**config.mk**
```make
export PLATFORM = ihp-sg13g2
export DESIGN_NAME = rv32i_run_ctrl
export DESIGN_NICKNAME = d
export VERILOG_FILES = /design/src/rtl/rv32i_run_ctrl.sv
export SDC_FILE = /design/constraint.sdc
export NUM_CORES = 1
export LEC_CHECK = 0
export ABC_AREA = 1
export ABC_CLOCK_PERIOD_IN_PS = 4320
export BUFFER_PORTS_ARGS = -buffer_cell sg13g2_buf_2
export CORE_ASPECT_RATIO = 0.5
export CORE_MARGIN = 20
export CORE_UTILIZATION = 25
export CTS_BUF_LIST = sg13g2_buf_4
export CTS_CLUSTER_DIAMETER = 100
export DETAILED_ROUTE_END_ITERATION = 6
export GPL_TIMING_DRIVEN = 0
export PLACE_DENSITY_LB_ADDON = 0.1
export SLEW_MARGIN = 20
export SYNTH_ARGS = -nofsm -noshare
export SYNTH_HDL_FRONTEND = slang
export SYNTH_SLANG_ARGS = --single-unit
```
**constraint.sdc**
```tcl
create_clock -name clk_i -period 4.32 [get_ports clk_i]
set_input_delay 0.648 -clock clk_i [delete_from_list [all_inputs] [get_ports clk_i]]
set_output_delay 0.648 -clock clk_i [all_outputs]
set_load 0.01 [all_outputs]
```
**src/rtl/rv32i_run_ctrl.sv**
```systemverilog
// Run controller for the rv32i core: sequences core reset, supplies the boot PC,
// counts RUN cycles and retired instructions, and latches the end-of-program result.
module rv32i_run_ctrl #(
  parameter int unsigned XLEN       = 32,
  parameter logic [XLEN-1:0] PC_INIT = '0,
  parameter int unsigned RST_CYCLES = 3,
  parameter int unsigned MAX_CYCLES = 100000,
  parameter int unsigned CNT_W      = 32
) (
  input  logic             clk_i,
  input  logic             rst_i,
  input  logic [XLEN-1:0]  instr_i,
  input  logic             instr_valid_i,
  input  logic [XLEN-1:0]  a0_i,
  output logic             core_rst_o,
  output logic [XLEN-1:0]  pc_init_o,
  output logic             done_o,
  output logic             pass_o,
  output logic [1:0]       cause_o,
  output logic [XLEN-1:0]  result_o,
  output logic [CNT_W-1:0] cycle_cnt_o,
  output logic [CNT_W-1:0] instret_cnt_o
);

  localparam logic [1:0] S_HOLD    = 2'd0;
  localparam logic [1:0] S_RUN     = 2'd1;
  localparam logic [1:0] S_HALT    = 2'd2;
  localparam logic [1:0] S_TIMEOUT = 2'd3;

  localparam int unsigned HOLD_W = (RST_CYCLES > 1) ? $clog2(RST_CYCLES) : 1;
  localparam logic [HOLD_W-1:0] HOLD_LAST = HOLD_W'(RST_CYCLES - 1);
  localparam logic [CNT_W-1:0]  WD_LAST   = CNT_W'(MAX_CYCLES - 1);

  localparam logic [XLEN-1:0] ECALL_ENC  = XLEN'(32'h0000_0073);
  localparam logic [XLEN-1:0] EBREAK_ENC = XLEN'(32'h0010_0073);

  logic [1:0]        state;
  logic [HOLD_W-1:0] hold_cnt;
  logic              is_ecall;
  logic              is_ebreak;
  logic              wd_hit;

  assign is_ecall   = instr_valid_i && (instr_i == ECALL_ENC);
  assign is_ebreak  = instr_valid_i && (instr_i == EBREAK_ENC);
  assign wd_hit     = (MAX_CYCLES != 0) && (cycle_cnt_o == WD_LAST);

  assign core_rst_o = (state != S_RUN);
  assign pc_init_o  = PC_INIT;

  always_ff @(posedge clk_i) begin
    if (rst_i) begin
      state         <= S_HOLD;
      hold_cnt      <= '0;
      done_o        <= 1'b0;
      pass_o        <= 1'b0;
      cause_o       <= 2'd0;
      result_o      <= '0;
      cycle_cnt_o   <= '0;
      instret_cnt_o <= '0;
    end else begin
      case (state)
        S_HOLD: begin
          hold_cnt <= hold_cnt + 1'b1;
          if (hold_cnt == HOLD_LAST) state <= S_RUN;
        end
        S_RUN: begin
          if (instr_valid_i && (instret_cnt_o != '1))
            instret_cnt_o <= instret_cnt_o + 1'b1;
          // A halting instruction wins over the watchdog; the timeout edge leaves
          // cycle_cnt at MAX_CYCLES-1 while a halt edge still counts its cycle.
          if (is_ecall || is_ebreak) begin
            state       <= S_HALT;
            done_o      <= 1'b1;
            cause_o     <= is_ecall ? 2'd1 : 2'd2;
            result_o    <= a0_i;
            pass_o      <= is_ecall && (a0_i == '0);
            cycle_cnt_o <= cycle_cnt_o + 1'b1;
          end else if (wd_hit) begin
            state    <= S_TIMEOUT;
            done_o   <= 1'b1;
            cause_o  <= 2'd3;
            pass_o   <= 1'b0;
            result_o <= '0;
          end else begin
            cycle_cnt_o <= cycle_cnt_o + 1'b1;
          end
        end
        default: begin
          // HALT and TIMEOUT are terminal: everything holds until rst_i.
        end
      endcase
    end
  end

endmodule

```
==> out/metrics.csv, run 1 <==
metric,value,unit
total_power_divided_by_cell_area,139,mW/mm^2
post_synth_mux_area_share,0,%
cts.reportedPaths.clkPinSlew,0.06,ns
fillCellCount,2653,
post_drt_via_cell_ratio,4.85,
syn-instance-count,689,
routed-via-count,5018,
net-switching-power,0.302,mW
crit_arrival,2.88,ns
synth.top_cell.area_share,51.0,%
critical_path.max_fanout,8,
cts_max_level,4,
start_util,26.0,%
internal_power,1.49,mW
yosys_warnings,1,
power.combinational.fraction,5.9,%
grt_first_pass_wirelength,38700,um
slowest_stage,sg13g2_dfrbpq_1,
tritoncts.num_buffers,17,
vias_in_the_first_global_route,5364,
synth_simple_gate_area_share,31.2,%
dr_wl_metal4,449,um
drt.antenna.violating_nets,0,
buffer_ports.inserted,166,
root_buffer,sg13g2_buf_4,
worst_hold_path_type,reg2reg,
num_rows,36,
cts.repair_timing.setup_buffer_count,0,
critPathRequiredTime,4.49,ns
synth.lib_cells_used.distinct,34,
tap_cells,0,
crit_chain,nand2_2 > nor3_2 > nand2_2 > nor2_2 > nand3_1 > nor4_2 > nand3_1 > inv_2 > nand3_1 > nor3_2 > nand2_2 > nor2_2 > nand3_1 > nor2_2 > nand2b_2 > buf_8 > nand2_2 > buf_8 > buf_1 > nor3_1 > nor3_1,
rsz0062_at_grt,false,
synth_seq_area_share,51.0,%
synth-seq-cells,104,
synthesized_area_fraction_occupied_by_xor_and_xnor_cells,1.16,%
worst_setup_path_start_kind,flop,
critical_path_class,reg2reg,
dp_hpwl,21700,um
fanout_violations,1,
period_minus_slack,2.71,ns
cts_resized,0,
source_of_the_worst_hold_timing_path,hold_cnt[1],
synthesis.area_per_instance,14.5,sq um
timing.final.hold_violations,0,
num-nets-final,1095,
failed_checks,fanout limit,
floorplan.die.width,323,um
final_common_cell,sg13g2_buf_2,
finalCritPeriodShare,62.6,%
n_antenna_cell,0,
route.detailed.drc,0,
synth_area_leader,sg13g2_dfrbpq_1,
netlist_area,0.00998,sq mm
power_switching_share,16.8,%
clock_latency,0.30,ns
critical_path.startpoint,instret_cnt_o[0],
power.sequential.fraction,72.7,%
finalMaxSlewViolations,0,
status,"complete, but fails checks",
largest_family_of_logic_cells_by_synthesized_area,simple AND/OR/NAND/NOR gates,
slew_headroom,89.1,%
clockBufferDepth,2,
grt_overflow_total,0,
layout-area-overhead-vs-synth,29.2,%
clock_share_of_power,21.3,%
routabilityCongestion,0.524,
ctsHoldBuffers,0,
initialDrtViolationCount,158,
wirelength,26000,um
finish.utilization,33.6,%
setup_violations,0,
fp.dieArea,0.0585,sq mm
cts_tree,done,
vdd_ir_drop_max,4060,uV
ios,200,
pre_antenna_drt_iters,4,
grt_max_degree,17,
die_height,181,um
cap_violations,0,
fraction_of_the_mapped_netlist_area_in_compound_gates,7.29,%
max_freq,0.370,GHz
critPathCaptureType,flop,
cp_slowest_stage_delay,0.23,ns
static-leakage-power,1610,nW
wirelength_metal2,15000,um
tightestPinTransition,0.273,ns
dominant_cells_by_area_after_synthesis,"sg13g2_dfrbpq_1 51%, sg13g2_nand2_1 9.4%, sg13g2_a21oi_1 6.2%",
avgRoutedWirePerCell,25.1,um
drive_above_1_share,21.7,%
fin_tns_setup,0,ns
most-common-layout-cells,"167 x sg13g2_buf_2, 129 x sg13g2_nand2_1, 104 x sg13g2_dfrbpq_1, 104 x sg13g2_tiehi, 82 x sg13g2_inv_1",
grt_util_all_layers,5.88,%
ff_to_ff_start,instret_cnt_o[0],
core_area,0.0384,sq mm
wl_metal3,10600,um
clock_sinks,104,
grt_antenna_before_repair,0,
clock_skew,0.00694,ns
-- cells by family after synthesis --
kind of cell    after synthesis
buf+inv                     134
other cells                   2
compound gates               79
flops                       104
simple gates                362
xor+xnor                      8
-- worst max-delay path: cells and delay by family, from the launching register on --
| kind | cells | cell delay (ns) |
|---|---|---|
| flops | 1 | 0.23 |
| buf+inv | 4 | 0.45 |
| simple gates | 17 | 1.91 |
-- path summary, 6_finish.rpt --
check	endpoint	depth (start not counted)	slack (ns)
setup / recovery	instret_cnt_o[22]	21	1.61
hold / removal	hold_cnt[1]	1	0.30
setup reg to reg	instret_cnt_o[22]	21	1.61
hold reg to reg	hold_cnt[1]	1	0.30
-- state kept, by name, indices dropped and copies added (netlist names) --
name	flops
cycle_cnt_o	32
instret_cnt_o	32
result_o	32
cause_o	2
hold_cnt	2
state	2
done_o	1
pass_o	1
-- routing by layer --
layer / vias up / part of all wire [%] / track usage, %
Metal4: 0 / 1.7 / 0.175
Metal2: 2135 / 58 / 14.8
Metal3: 50 / 41 / 9.15
Metal1: 2833 / - / -
Metal5: - / 0 / 0
-- cell usage after synthesis --
cell type	n
sg13g2_nand2b_1	5
sg13g2_nor3_1	44
sg13g2_nand2_2	7
sg13g2_nand2_1	129
sg13g2_and4_1	1
sg13g2_nor4_2	1
sg13g2_buf_1	48
sg13g2_nand2b_2	5
sg13g2_buf_8	4
sg13g2_o21ai_1	9
sg13g2_nand3_1	25
sg13g2_nand3b_1	3
sg13g2_xnor2_1	7
sg13g2_nand4_1	18
sg13g2_buf_2	1
sg13g2_inv_2	5
sg13g2_a21oi_1	68
sg13g2_and2_1	4
sg13g2_tiehi	1
sg13g2_inv_1	74
sg13g2_and3_1	3
sg13g2_tielo	1
sg13g2_inv_4	1
sg13g2_nor2_2	9
sg13g2_nor3_2	5
sg13g2_buf_4	1
sg13g2_nor2_1	75
sg13g2_a221oi_1	1
sg13g2_nor4_1	18
sg13g2_nor2b_1	9
sg13g2_a21oi_2	1
sg13g2_xor2_1	1
sg13g2_nor2b_2	1
sg13g2_dfrbpq_1	104
-- final cells by class --
class | instances | area (sq um) | share of cell area (%)
clock inverters | 8 | 43.5 | 0.338
repair buffers | 186 | 1650 | 12.8
flip-flops and latches | 104 | 5090 | 39.5
tie cells | 136 | 987 | 7.65
plain buffers | 54 | 466 | 3.62
clock buffers | 17 | 247 | 1.91
inverters | 80 | 450 | 3.49
multi-input cells | 449 | 3960 | 30.7
-- power groups by stage --
stage	clock network (mW)	registers, mW	logic (mW)
6_report	0.383	1.31	0.107
5_1_grt	0.447	1.30	0.123
4_1_cts	0.410	1.31	0.106
3_5_place_dp	0	1.33	0.106
3_3_place_gp	0	1.33	0.101
2_1_floorplan	0	1.33	0.0565
-- through the flow --
step | hold slack, ns | area [sq um] | worst slack (ns) | total power, mW | instances
after floorplan | 0.263 | 11000 | 1.90 | 1.39 | 823
final | 0.295 | 12900 | 1.61 | 1.80 | 1034
after global placement | 0.280 | 12500 | 1.41 | 1.43 | 989
after global routing | 0.312 | 12900 | 1.21 | 1.87 | 1034
after detailed placement | 0.284 | 12600 | 1.43 | 1.43 | 1009
after CTS | 0.300 | 12900 | 1.54 | 1.82 | 1034
No activity file was read; power rests on OpenSTA's default activity.
==> run 2, diff against run 1 <==
Settings changed: ABC_CLOCK_PERIOD_IN_PS 4320 to 2380.
Clock period 4.32 ns to 2.38 ns, I/O delays scaled along.
==> run 2 against run 1 <==
Net effect: the run still ends with fanout limit unresolved; total power grew 83%; combinational power grew 100%; worst setup slack got worse by 1.6 ns; final area rose by 7.7%; maximum frequency is 17% higher; clock skew hardly changed; sequential share of layout area shrank 2.7 points; critical path depth rose by 6; final cell count rose by 8.4%; global-route usage is 0.30 points higher.
==> out/metrics.csv, run 2 (synthesis gave the netlist of run 1 again) <==
metric,value,unit
cts_max_level,4,
critical_path.max_fanout,2,
finalMaxSlewViolations,0,
clockBufferDepth,2,
grt_util_all_layers,6.18,%
final_common_cell,sg13g2_buf_2,
path_common_cell,sg13g2_buf_1,
net-switching-power,0.555,mW
vdd_ir_drop_max,7560,uV
start_util,26.0,%
cap_violations,0,
tritoncts.num_buffers,17,
route.detailed.drc,0,
slew_headroom,88.4,%
tightestPinTransition,0.292,ns
timing.critical_path.buf_inv,17,
ctsHoldBuffers,0,
power.sequential.fraction,72.2,%
avgRoutedWirePerCell,24.4,um
wirelength,27400,um
clock_latency,0.30,ns
finalCritPeriodShare,97.5,%
power_switching_share,16.9,%
cts_tree,done,
buffer_ports.inserted,166,
registers_with_the_most_flip_flops,"cycle_cnt_o x32, instret_cnt_o x32, result_o x32",
vias_in_the_first_global_route,5684,
tap_cells,0,
layout-area-overhead-vs-synth,39.1,%
clock_skew,0.00701,ns
internal_power,2.73,mW
worst_hold_path_type,in2reg,
crit_arrival,2.50,ns
post_drt_via_cell_ratio,4.77,
most-common-layout-cells,"169 x sg13g2_buf_2, 147 x sg13g2_buf_1, 122 x sg13g2_nand2_1",
critical_path_class,reg2reg,
fillCellCount,2607,
n_antenna_cell,0,
initialDrtViolationCount,165,
rsz0062_at_grt,true,
cp_slowest_stage_delay,0.21,ns
critPathRequiredTime,2.56,ns
grt_overflow_total,0,
critPathCaptureType,flop,
timing.final.hold_violations,0,
grt_first_pass_wirelength,40800,um
fanout_violations,1,
status,"complete, but fails checks",
failed_checks,fanout limit,
static-leakage-power,1560,nW
worst-r2r-cell-count,27,
num-nets-final,1182,
period_minus_slack,2.32,ns
power.combinational.fraction,6.6,%
cp_num_cells,27,
clock_sinks,104,
critical_path.top_delay_family,buffers and inverters,
routed-via-count,5346,
pre_antenna_drt_iters,4,
hold_depth,3,
setup_violations,0,
cts.reportedPaths.clkPinSlew,0.06,ns
slowest_stage,sg13g2_dfrbpq_2,
fin_tns_setup,0,ns
drt.antenna.violating_nets,0,
total_power_divided_by_cell_area,237,mW/mm^2
max_freq,0.431,GHz
fp.dieArea,0.0585,sq mm
worst_setup_path_start_kind,flop,
die_height,181,um
dp_hpwl,21700,um
num_rows,36,
grt_antenna_before_repair,0,
clock_share_of_power,21.1,%
finish.utilization,36.2,%
ios,200,
root_buffer,sg13g2_buf_4,
routabilityCongestion,0.524,
floorplan.die.width,323,um
drive_above_1_share,25.1,%
grt_max_degree,17,
core_area,0.0384,sq mm
-- run 2: layout make-up --
cell class                 count  area, sq um  share of cell area [%]
sequential                   104         5110                    36.8
multi-input combinational    449         4160                    30.0
timing repair buffer         274         2430                    17.5
tie                          136          987                    7.11
buffer                        53          457                    3.29
inverter                      80          455                    3.28
clock buffer                  17          247                    1.78
clock inverter                 8         43.5                   0.314
-- run 2: tightest hold or removal path, cell delays in order --
cell and delay (ns):
sg13g2_buf_2 0.06, sg13g2_nand2_1 0.04, sg13g2_a21oi_1 0.05
-- run 2: per-stage QoR --
stage | instances | cell area [sq um] | total power [mW] | setup WS (ns) | hold WS (ns)
after floorplan | 823 | 11000 | 2.51 | 0.248 | 0.263
after detailed placement | 1009 | 12600 | 2.60 | -0.374 | 0.284
after global placement | 989 | 12500 | 2.59 | -0.240 | 0.280
after CTS | 1119 | 13600 | 3.32 | -0.0246 | 0.202
after global routing | 1121 | 13900 | 3.42 | -0.177 | 0.182
final | 1121 | 13900 | 3.29 | 0.0599 | 0.235
-- run 2: path summary, 6_finish.rpt --
path | startpoint | end | slack, ns
max | instret_cnt_o[0] | instret_cnt_o[12] | 0.06
min | a0_i[31] | result_o[31] | 0.23
max reg2reg | instret_cnt_o[0] | instret_cnt_o[12] | 0.06
min reg2reg | hold_cnt[1] | hold_cnt[1] | 0.30
-- run 2: layer usage --
metal	vias to the layer above	wire, um	track usage (%)	part of all wire (%)
Metal2	2275	16000	15.7	59
Metal5	-	0	0	0
Metal3	59	10900	9.38	40
Metal4	0	472	0.277	1.7
Metal1	3012	-	-	-
-- run 2: power by group through the flow --
stage / combinational [mW] / clock [mW] / sequential, mW
after floorplan: 0.103 / 0 / 2.41
after CTS: 0.205 / 0.743 / 2.37
after global routing: 0.246 / 0.811 / 2.37
after global placement: 0.183 / 0 / 2.41
after detailed placement: 0.192 / 0 / 2.41
final: 0.218 / 0.694 / 2.37
-- run 2: repair_timing --
action                     in CTS  in global routing
resized for setup              21                 46
setup endpoints to repair      25                 40
pin swaps                      14                 34
setup buffers                  89                 24
==> run 3, diff against run 2 <==
Settings changed: ABC_AREA 1 to default, SKIP_LAST_GASP from default to 1.
==> run 3 against run 2 <==
Net effect: the flow still finishes with violations (fanout limit); sequential power is 2% higher; total power is 0.87% higher; utilization is 2.7 points lower; combinational power is 2% higher; clock-buffer cell count stayed put; critical path depth is 16 lower; first-iteration DRC count is 41% higher; sequential share of layout area is 2.9 points higher; critical path type unchanged; largest cell class unchanged; largest power group unchanged; highest routed layer unchanged.
==> out/metrics.csv, run 3 <==
metric,value,unit
root_buffer,sg13g2_buf_4,
route.detailed.drc,0,
use_metal3,7.90,%
buffer_ports.inserted,166,
drt.antenna.violating_nets,0,
power_switching_share,16.9,%
r2r_path_end,result_o[19],
critical_path.top_delay_family,buffers and inverters,
ff_to_ff_start,state[0],
tap_cells,0,
finalMaxSlewViolations,0,
ctsHoldBuffers,0,
net-switching-power,0.561,mW
num-nets-final,1019,
yosys_warnings,1,
clock_share_of_power,20.6,%
pre_antenna_drt_iters,4,
cts.repair_timing.setup_buffer_count,0,
crit_end,result_o[19],
sequential_cell_area,0.00509,sq mm
slowest_stage,sg13g2_dfrbpq_1,
dominantRegCellSynth,sg13g2_dfrbpq_1,
worst_hold_path_type,in2reg,
critical_path.startpoint,state[0],
metal4_usage,0.110,%
fin_ws,0.430,ns
cts_resized,0,
critical_path.max_fanout,8,
grt_util_all_layers,5.61,%
fanout_violations,1,
worst-r2r-cell-count,11,
slew_headroom,88.0,%
registers_with_the_most_flip_flops,"cycle_cnt_o x32, instret_cnt_o x32, result_o x32",
crit_arrival,2.13,ns
finalCritPeriodShare,81.9,%
vias_in_the_first_global_route,5169,
tritoncts.num_buffers,17,
core_area,0.0383,sq mm
wirelength_metal2,15000,um
clock_sinks,104,
floorplan.die.width,321,um
dominant_cells_by_area_after_synthesis,"sg13g2_dfrbpq_1 51%, sg13g2_nor2_1 5.5%, sg13g2_xor2_1 4.4%",
synth_area_leader,sg13g2_dfrbpq_1,
total_power_divided_by_cell_area,258,mW/mm^2
netlist_area,0.00990,sq mm
die_height,181,um
fillCellCount,2583,
wl_metal3,9090,um
routabilityCongestion,0.503,
setup_violations,0,
place_ws,0.296,ns
cap_violations,0,
multiInputGateArea,0.00396,sq mm
period_minus_slack,1.95,ns
grt_max_degree,17,
critPathCaptureType,flop,
timing.critical_path.buf_inv,6,
hold-worst-slack,0.219,ns
critical_path_class,reg2reg,
synth.lib_cells_used.distinct,37,
fin_tns_setup,0,ns
clock_latency,0.31,ns
grt_overflow_total,0,
post_drt_via_cell_ratio,5.00,
num_rows,36,
start_util,25.9,%
synth.top_cell.area_share,51.4,%
fp.dieArea,0.0581,sq mm
grt_antenna_before_repair,0,
synth-seq-cells,104,
final_common_cell,sg13g2_buf_2,
critPathRequiredTime,2.56,ns
avgRoutedWirePerCell,25.5,um
finish.utilization,33.5,%
dp_hpwl,20200,um
groute.layer.metal2.usage,15.2,%
dr_wl_metal4,348,um
internal_power,2.75,mW
routed-via-count,4786,
clockBufferDepth,2,
failed_checks,fanout limit,
drive_above_1_share,22.1,%
max_freq,0.513,GHz
setup_slack_of_the_most_critical_reg_to_reg_path,0.43,ns
synthMostInstantiatedCell,sg13g2_dfrbpq_1,
layout-area-overhead-vs-synth,29.5,%
synth_seq_area_share,51.4,%
grt_first_pass_wirelength,36800,um
cts_tree,done,
power.sequential.fraction,72.7,%
most-common-layout-cells,"174 x sg13g2_buf_2, 104 x sg13g2_dfrbpq_1, 104 x sg13g2_tiehi",
synth_common_cells,"104 x sg13g2_dfrbpq_1, 75 x sg13g2_nor2_1, 50 x sg13g2_nand2_1",
clock_skew,0.00907,ns
crit_chain,nor2b_1 > buf_2 > buf_1 > nand4_1 > nor4_1 > buf_2 > buf_1 > nand2_2 > buf_2 > buf_1 > o21ai_1,
cp_slowest_stage_delay,0.23,ns
n_antenna_cell,0,
worst_setup_path_start_kind,flop,
timing.final.hold_violations,0,
source_of_the_worst_hold_timing_path,a0_i[24],
static-leakage-power,1630,nW
cp_num_cells,11,
syn-instance-count,612,
cts_max_level,4,
rsz0062_at_grt,false,
power.combinational.fraction,6.7,%
status,"complete, but fails checks",
synthesis.area_per_instance,16.2,sq um
wirelength,24400,um
grt.busiest_layer,Metal2,
ios,200,
cts.reportedPaths.clkPinSlew,0.06,ns
vdd_ir_drop_max,3050,uV
tightestPinTransition,0.300,ns
initialDrtViolationCount,232,
==> run 3: area by class of cell <==
cell class                 count  share of cell area [%]
buffer                        66                    4.50
tie                          136                    7.70
multi-input combinational    393                    30.9
sequential                   104                    39.7
inverter                      47                    1.99
timing repair buffer         187                    12.9
clock buffer                  17                    1.92
clock inverter                 8                   0.340
==> run 3: cell families after synthesis <==
family	after synthesis	synth area share, %
other	2	0.147
DFF	104	51.4
AOI/OAI and AO/OA	50	4.80
muxes	5	0.916
and+or+nand+nor	286	26.7
buffers and inverters	113	8.41
xor gates and xnor gates	52	7.62
==> run 3: power groups by stage <==
| stage | registers (mW) | logic [mW] | clock network (mW) |
|---|---|---|---|
| 3_3_place_gp | 2.45 | 0.208 | 0 |
| 3_5_place_dp | 2.45 | 0.221 | 0 |
| 5_1_grt | 2.41 | 0.255 | 0.796 |
| 2_1_floorplan | 2.45 | 0.128 | 0 |
| 4_1_cts | 2.41 | 0.222 | 0.730 |
| 6_report | 2.41 | 0.222 | 0.682 |
==> run 3: how the worst min path moves through the flow <==
stage	endpoint	slack, ns	cells past startpoint
final	result_o[24]	0.22	3
after global routing	result_o[9]	0.16	3
after CTS	result_o[27]	0.18	3
after detailed placement	result_o[31]	0.28	2
after global placement	result_o[3]	0.27	2
after floorplan	result_o[0]	0.29	2
==> run 3: worst min-delay path, cell delays in order <==
cell            delay (ns)
sg13g2_buf_2          0.06
sg13g2_inv_1          0.03
sg13g2_o21ai_1        0.05
==> run 3: stage by stage <==
| step | std cells | power, mW | cell area (sq um) |
|---|---|---|---|
| after floorplan | 746 | 2.57 | 10900 |
| after global routing | 958 | 3.46 | 12800 |
| after detailed placement | 933 | 2.67 | 12500 |
| after global placement | 912 | 2.66 | 12400 |
| final | 958 | 3.31 | 12800 |
| after CTS | 958 | 3.36 | 12800 |
==> run 3: routing by layer <==
layer / vias up / part of all wire [%]
Metal5: - / 0
Metal4: 0 / 1.4
Metal3: 53 / 37
Metal2: 2084 / 61
Metal1: 2649 / -
